## src/rtl/instr_loader.sv

```systemverilog
// Byte-stream program loader: packs little-endian bytes into 32-bit words, writes them to instruction
// memory, holds the datapath in reset until a zero terminator word is stored. Option: LOADER_CHECKSUM_EN.
module instr_loader #(
    parameter int DEPTH  = 64,
    parameter int ADDR_W = 8
) (
    input  logic              clk,
    input  logic              reset,
    input  logic              start,
    input  logic              byte_valid,
    input  logic [7:0]        byte_data,
    output logic              byte_ready,
    output logic              mem_we,
    output logic [ADDR_W-1:0] mem_addr,
    output logic [31:0]       mem_wdata,
    output logic              cpu_reset,
    output logic              done,
    output logic              error,
    output logic [ADDR_W-1:0] word_count
);

    typedef enum logic [2:0] {
        S_ASSEMBLE,
        S_WRITE,
        S_DONE,
        S_ERROR
`ifdef LOADER_CHECKSUM_EN
        , S_CHECK
`endif
    } state_t;

    localparam logic [ADDR_W-1:0] LAST_IDX = ADDR_W'(DEPTH - 1);

    state_t            r_state;
    state_t            w_next_state;
    logic [1:0]        r_byte_idx;
    logic [ADDR_W-1:0] r_word_idx;
    logic [ADDR_W-1:0] r_word_count;
    logic [31:0]       r_word;
    logic              w_accept;
`ifdef LOADER_CHECKSUM_EN
    logic [7:0]        r_csum;
`endif

    always_comb begin
        // NOTE: every output and next-state gets a default first so no path can infer a latch.
        w_next_state = r_state;
        byte_ready   = 1'b0;
        mem_we       = 1'b0;
        done         = 1'b0;
        error        = 1'b0;
        cpu_reset    = 1'b1;

        case (r_state)
            S_ASSEMBLE: byte_ready = 1'b1;
            S_WRITE:    mem_we     = 1'b1;
            S_DONE: begin
                done      = 1'b1;
                cpu_reset = 1'b0;
            end
            S_ERROR:    error      = 1'b1;
`ifdef LOADER_CHECKSUM_EN
            S_CHECK:    byte_ready = 1'b1;
`endif
            default: ;
        endcase

        w_accept = byte_valid && byte_ready;

        case (r_state)
            S_ASSEMBLE: if (w_accept && r_byte_idx == 2'd3) w_next_state = S_WRITE;
            S_WRITE: begin
                if (r_word == 32'd0)
`ifdef LOADER_CHECKSUM_EN
                    w_next_state = S_CHECK;
`else
                    w_next_state = S_DONE;
`endif
                else if (r_word_idx == LAST_IDX)
                    w_next_state = S_ERROR;
                else
                    w_next_state = S_ASSEMBLE;
            end
            S_DONE, S_ERROR: if (start) w_next_state = S_ASSEMBLE;
`ifdef LOADER_CHECKSUM_EN
            S_CHECK: if (w_accept) w_next_state = (byte_data == r_csum) ? S_DONE : S_ERROR;
`endif
            default: w_next_state = S_ASSEMBLE;
        endcase
    end

    // The instruction memory lives outside this block; reset only clears the loader's own state.
    always_ff @(posedge clk or posedge reset) begin
        if (reset) begin
            r_state      <= S_ASSEMBLE;
            r_byte_idx   <= '0;
            r_word_idx   <= '0;
            r_word_count <= '0;
            r_word       <= '0;
`ifdef LOADER_CHECKSUM_EN
            r_csum       <= '0;
`endif
        end else begin
            // NOTE: non-blocking assignments so every register samples pre-edge values.
            r_state <= w_next_state;
            case (r_state)
                S_ASSEMBLE: if (w_accept) begin
                    r_word[{r_byte_idx, 3'b000} +: 8] <= byte_data;
                    r_byte_idx <= r_byte_idx + 2'd1;
`ifdef LOADER_CHECKSUM_EN
                    r_csum     <= r_csum ^ byte_data;
`endif
                end
                S_WRITE: begin
                    r_word_count <= r_word_count + 1'b1;
                    if (w_next_state == S_ASSEMBLE) r_word_idx <= r_word_idx + 1'b1;
                end
                S_DONE, S_ERROR: if (start) begin
                    r_byte_idx   <= '0;
                    r_word_idx   <= '0;
                    r_word_count <= '0;
`ifdef LOADER_CHECKSUM_EN
                    r_csum       <= '0;
`endif
                end
                default: ;
            endcase
        end
    end

    assign mem_addr   = {r_word_idx[ADDR_W-3:0], 2'b00};
    assign mem_wdata  = r_word;
    assign word_count = r_word_count;

endmodule
```

## config.mk

```make
export PLATFORM = ihp-sg13g2
export DESIGN_NAME = instr_loader
export DESIGN_NICKNAME = d
export VERILOG_FILES = /design/src/rtl/instr_loader.sv
export SDC_FILE = /design/constraint.sdc
export NUM_CORES = 1
export LEC_CHECK = 0
export ABC_AREA = 1
export BUFFER_PORTS_ARGS = -buffer_cell sg13g2_buf_2
export CAP_MARGIN = 20
export CORE_UTILIZATION = 53
export CTS_CLUSTER_DIAMETER = 200
export CTS_CLUSTER_SIZE = 4
export DETAILED_ROUTE_END_ITERATION = 12
export PLACE_DENSITY_LB_ADDON = 0.2
export SLEW_MARGIN = 20
export SYNTH_ARGS = -nofsm -noshare
export SYNTH_HDL_FRONTEND = slang
export SYNTH_SLANG_ARGS = --single-unit
```

## constraint.sdc

```tcl
create_clock -name clk -period 1.6 [get_ports clk]
set_clock_uncertainty 0.05 [all_clocks]
set_input_delay 0.32 -clock clk [delete_from_list [all_inputs] [get_ports clk]]
set_output_delay 0.32 -clock clk [all_outputs]
set_load 0.005 [all_outputs]
```

==> results of run 1 <==
-- per-stage QoR --
| step | setup WS, ns | hold slack (ns) | utilization (%) | std cells |
|---|---|---|---|---|
| 2_1_floorplan | 0.112 | 0.224 | - | 291 |
| 3_3_place_gp | 0.324 | 0.226 | 63.3 | 356 |
| 3_5_place_dp | 0.297 | 0.233 | 63.3 | 356 |
| 4_1_cts | 0.281 | 0.210 | 65.2 | 369 |
| 5_1_grt | 0.136 | 0.198 | 65.2 | 369 |
| 6_report | 0.283 | 0.207 | 65.2 | 369 |
-- power groups by stage --
stage | combinational (mW) | sequential, mW | clock (mW)
after CTS | 1.13 | 2.77 | 0.499
after floorplan | 0.627 | 2.74 | 0
after global placement | 1.09 | 2.79 | 0
final | 1.11 | 2.77 | 0.488
after global routing | 1.27 | 2.82 | 0.546
after detailed placement | 1.13 | 2.80 | 0
-- per-layer routing --
metal   up-vias  share of wire, %  track usage (%)
Metal1     1117                 -                -
Metal2      899                55             18.9
Metal3       18                44             11.3
Metal4        0               1.4                0
Metal5        -                 0                0
-- critical path, cell delays in order (launching register included) --
cell and delay [ns]:
dfrbpq_1 0.25, nor2_2 0.10, nand2_1 0.13, inv_1 0.10, nand3_1 0.28, buf_1 0.19, o21ai_1 0.09
-- state kept, by name, summed over array words and instances (netlist names) --
| signal | flops |
|---|---|
| mem_wdata | 32 |
| r_byte_idx | 2 |
| r_state | 2 |
| r_word_idx | 8 |
| word_count | 8 |
-- synthesized netlist by cell type, types with 3 or more instances --
cell       n  share of area (%)
nor3_1     7                1.4
buf_4      3               0.97
nor2_1    45                7.3
a21oi_1   18                3.7
nand2b_1   3               0.61
dfrbpq_1  52                 57
inv_2      3               0.49
nor2_2     4               0.97
nor2b_1    3               0.61
nand3_1    9                1.8
inv_1     23                2.8
buf_1      8                1.3
o21ai_1   29                5.9
buf_2      4               0.81
nand2_1   68                 11
-- final timing paths --
| kind | from | end | slack (ns) | depth (start not counted) |
|---|---|---|---|---|
| setup / recovery | r_state[1] | mem_wdata[5] | 0.28 | 6 |
| hold / removal | start | word_count[1] | 0.21 | 2 |
| max in group asynchronous | reset | mem_wdata[2] | 0.73 | 4 |
| hold reg to reg | word_count[7] | word_count[7] | 0.24 | 1 |
| min in group asynchronous | reset | word_count[3] | 0.39 | 2 |
| setup reg to reg | r_state[1] | mem_wdata[5] | 0.28 | 6 |
-- area by class of cell --
class / count / area [um^2]
Tie cell: 2 / 14.5
Sequential cell: 52 / 2550
Clock inverter: 4 / 21.8
Clock buffer: 9 / 131
Fill cell: 416 / 2760
Timing Repair Buffer: 81 / 706
Inverter: 26 / 147
Multi-Input combinational cell: 195 / 1610
-- logic make-up after synthesis --
kind of cell    synth area share [%]
other cells                    0.162
compound gates                  10.1
flops                           57.0
buf+inv                         6.90
simple gates                    25.8
==> results.yml, run 1 <==
synth:
  synthCells: 290
  yosysWarnings: 1
  synth_seq_cells: 52
  synth_cell_type_count: 24
  avgSynthCellArea_um2: 15.4
  syn_area_mm2: 0.00447
  synth-main-ff-cell: "dfrbpq_1"
  ys_seq_area_share_pct: 57.0
pwr:
  seqPwrFrac_pct: 63.4
  p_total_mw: 4.36
  combPwrFrac_pct: 25.4
  swShare_pct: 25.7
  p_leak_nw: 196
  pwr-share-clk_pct: 11.2
  power.switching_mw: 1.12
  p_int_mw: 3.24
  ir_worst_vdd_v: 0.00575
  powerDensity_mw_per_mm2: 844
timing:
  setup_viol: 0
  fin_crit_ns: 1.32
  drv_fanout: 0
  finalCritPeriodShare_pct: 82.3
  tightestPinTransition_ns: 0.308
  final-max-slew-violation-count: 0
  fmax_mhz: 759
  max-slew-margin-rel_pct: 87.7
  hold_viol: 0
  rsz0062_at_grt: "false"
  setup_tns_ns: 0
setup_path:
  cp-end-kind: "register"
  path_max_fanout: 8
  critPathArrivalTime_ns: 1.37
  startpoint_type: "register"
  criticalPathCategory: "register to register"
  cp.required_ns: 1.66
place:
  dpl.hpwl_um: 6520
  portBuffers: 62
  dpl_cell_area_mm2: 0.00502
  gp_congestion: 0.487
global_routing:
  gr-usage-all-layers_pct: 7.33
  overflow: 0
  grt_antenna_before_repair: 0
  grt_max_degree: 9
  grt_pass1_vias: 2010
  grt_first_pass_wirelength_um: 12900
layout:
  drive_gt1_share_pct: 23.0
  areaGrowthSynthToFinish_pct: 15.8
  fin_area_mm2: 0.00517
  nets: 379
  layout_commonest_cell: "nand2_1"
  n_antenna_cell: 0
  layout_common_cells: "68 x nand2_1, 65 x buf_2, 52 x dfrbpq_1, 45 x nor2_1, 29 x o21ai_1"
drt:
  first_pass_iters: 4
  wl_um: 8220
  wl_metal3_um: 3600
  drt_iter0_markers: 78
  via_count: 2034
  metal4_length_um: 115
  route.detailed.drc: 0
  ant_nets: 0
  wl_per_cell_um: 22.3
  drt-metal2-wl_um: 4500
  vias_per_cell: 5.51
floorplan:
  initial_core_util_pct: 56.4
  dieArea_mm2: 0.0161
  ios: 65
  core-area_mm2: 0.00793
  die_y_um: 127
  rows: 23
  fp.dieW_um: 127
  tap_cells: 0
clocking:
  clock_latency_ns: 0.23
  postCtsSetupRepairBufs: 0
  hold_buffers: 0
  clk_pin_slew_ns: 0.05
  numCtsBuffers: 9
  cts.sinks: 52
  cts_tree: "built"
  clock_path_buffers: 2
  h-tree-depth: 3
  post_cts_resized: 0
  clockRootBuffer: "buf_4"
hold_path:
  hold_path_class: "primary input to register"
flow_run:
  maxCapViolCount: 0
status:
  status: "complete, no violations"
Power figures use the tool's default switching activity.
==> inputs of run 2 (changes only) <==
Clock period 1.6 ns to 1.3 ns, I/O delays scaled along.
==> run 2 against run 1 <==
Against the previous run:
- die area unchanged
- wire length increased by 1.6%
- flip-flop and latch count unchanged
- combinational power increased by 27%
- setup slack got worse by 0.18 ns
- via count is 3.1% higher
- critical endpoint is now r_word_idx[6]
- highest routed layer unchanged
==> results.yml, run 2 (synthesized netlist as in run 1, its figures left out) <==
status:
  status: "complete, no violations"
setup_path:
  path_cells: "nand3_1 > nor3_2 > nand2_2 > nor2b_2 > inv_2 > nand3_1 > nand2_1 > nand2_1"
  path_max_fanout: 7
  critPathArrivalTime_ns: 1.26
  criticalPathCategory: "register to register"
  path_delay_family: "simple AND/OR/NAND/NOR gates"
  r2r_cells: 8
  cp.required_ns: 1.36
  regToRegSetupSlack_ns: 0.10
  critPathSlowestCell: "dfrbpq_2"
  startpoint_type: "register"
  r2r_start: "r_word_idx[1]"
  cp-end-kind: "register"
  cp_slowest_stage_delay_ns: 0.21
  crit_buf_inv: 1
  reg2reg_to: "r_word_idx[6]"
timing:
  setup_tns_ns: 0
  tightestPinTransition_ns: 0.277
  setup_viol: 0
  whs_ns: 0.158
  max-slew-margin-rel_pct: 89.0
  finalCritPeriodShare_pct: 92.0
  final-max-slew-violation-count: 0
  drv_fanout: 0
  hold_viol: 0
  fmax_mhz: 836
  fin_crit_ns: 1.20
drt:
  via_count: 2098
  drt-metal2-wl_um: 4470
  ant_nets: 0
  wl_metal3_um: 3650
  route.detailed.drc: 0
  drt_iter0_markers: 125
  vias_per_cell: 5.55
  first_pass_iters: 4
  wl_um: 8350
  wl_per_cell_um: 22.1
  metal4_length_um: 228
clocking:
  clock_path_buffers: 2
  clk_pin_slew_ns: 0.05
  clock_latency_ns: 0.23
  cts_tree: "built"
  hold_buffers: 0
  cts.sinks: 52
  h-tree-depth: 3
  numCtsBuffers: 9
  clockRootBuffer: "buf_4"
layout:
  layout_common_cells: "68 x nand2_1, 64 x buf_2, 49 x dfrbpq_1, 44 x nor2_1, 29 x o21ai_1"
  stdcell_count: 378
  final_util_pct: 66.4
  drive_gt1_share_pct: 24.1
  n_antenna_cell: 0
  nets: 388
  layout_commonest_cell: "nand2_1"
  fillCellCount: 416
  largest_reg_flops: 32
  areaGrowthSynthToFinish_pct: 17.7
floorplan:
  die_y_um: 127
  dieArea_mm2: 0.0161
  rows: 23
  ios: 65
  tap_cells: 0
  initial_core_util_pct: 56.4
  fp.dieW_um: 127
  core-area_mm2: 0.00793
global_routing:
  overflow: 0
  grt_first_pass_wirelength_um: 12700
  grt_antenna_before_repair: 0
  grt_max_degree: 9
  gr-usage-all-layers_pct: 7.25
  grt_pass1_vias: 1982
pwr:
  p_total_mw: 5.41
  p_leak_nw: 191
  ir_worst_vdd_v: 0.0109
  powerDensity_mw_per_mm2: 1030
place:
  portBuffers: 62
  dpl.hpwl_um: 6660
  place_inst: 359
  gp_congestion: 0.495
hold_path:
  hold_depth: 2
  min_from: "start"
  hold_path_end: "word_count[1]"
  hold_path_class: "primary input to register"
flow_run:
  maxCapViolCount: 0
run 2: cell types whose count changed in the layout (fill, tap and decap cells not counted):
| cell | before | now |
|---|---|---|
| buf_1 | 16 | 24 |
| buf_2 | 65 | 64 |
| buf_4 | 9 | 11 |
| dfrbpq_1 | 52 | 49 |
| dfrbpq_2 | 0 | 3 |
| inv_1 | 27 | 26 |
| inv_2 | 3 | 4 |
| nor2_1 | 45 | 44 |
| nor2_2 | 4 | 5 |
run 2: worst max-delay path by stage:
stage,startpoint,to,slack [ns],depth (start not counted)
2_1_floorplan,r_word_idx[0],r_word_idx[1],0.24,8
3_3_place_gp,r_word_idx[1],r_word_idx[7],0.09,8
3_5_place_dp,r_state[1],mem_wdata[6],0.07,6
4_1_cts,r_word_idx[1],r_word_idx[6],0.05,8
5_1_grt,r_word_idx[2],r_word_idx[2],-0.01,8
6_report,r_word_idx[1],r_word_idx[6],0.10,8
run 2: report_power, final:
group	internal (mW)	switching, mW
clock	0.264	0.325
combinational	0.685	0.726
sequential	3.07	0.336
total	4.02	1.39
run 2: layout make-up:
cell class | instances | area, um^2 | area share (%)
clock buffer | 9 | 131 | 2.48
inverter | 26 | 149 | 2.83
multi-input combinational | 195 | 1610 | 30.6
clock inverter | 4 | 21.8 | 0.414
timing repair buffer | 90 | 784 | 14.9
tie | 2 | 14.5 | 0.276
sequential | 52 | 2550 | 48.5
run 2: routing by layer:
| layer | global-route usage [%] | vias to the layer above | part of all wire, % |
|---|---|---|---|
| Metal5 | 0 | - | 0 |
| Metal4 | 0 | 0 | 2.7 |
| Metal3 | 11.0 | 36 | 44 |
| Metal2 | 19.0 | 925 | 54 |
| Metal1 | - | 1137 | - |
run 2: timing repair:
item,CTS,global route
resized for setup,0,4
hold endpoints to repair,0,0
setup buffers,0,6
setup endpoints to repair,0,19
run 2: stage by stage:
stage | area [um^2] | worst slack, ns
floorplan | 4480 | 0.243
global placement | 5050 | 0.0933
detailed placement | 5050 | 0.0719
CTS | 5200 | 0.0518
global route | 5260 | -0.0133
finish | 5260 | 0.103
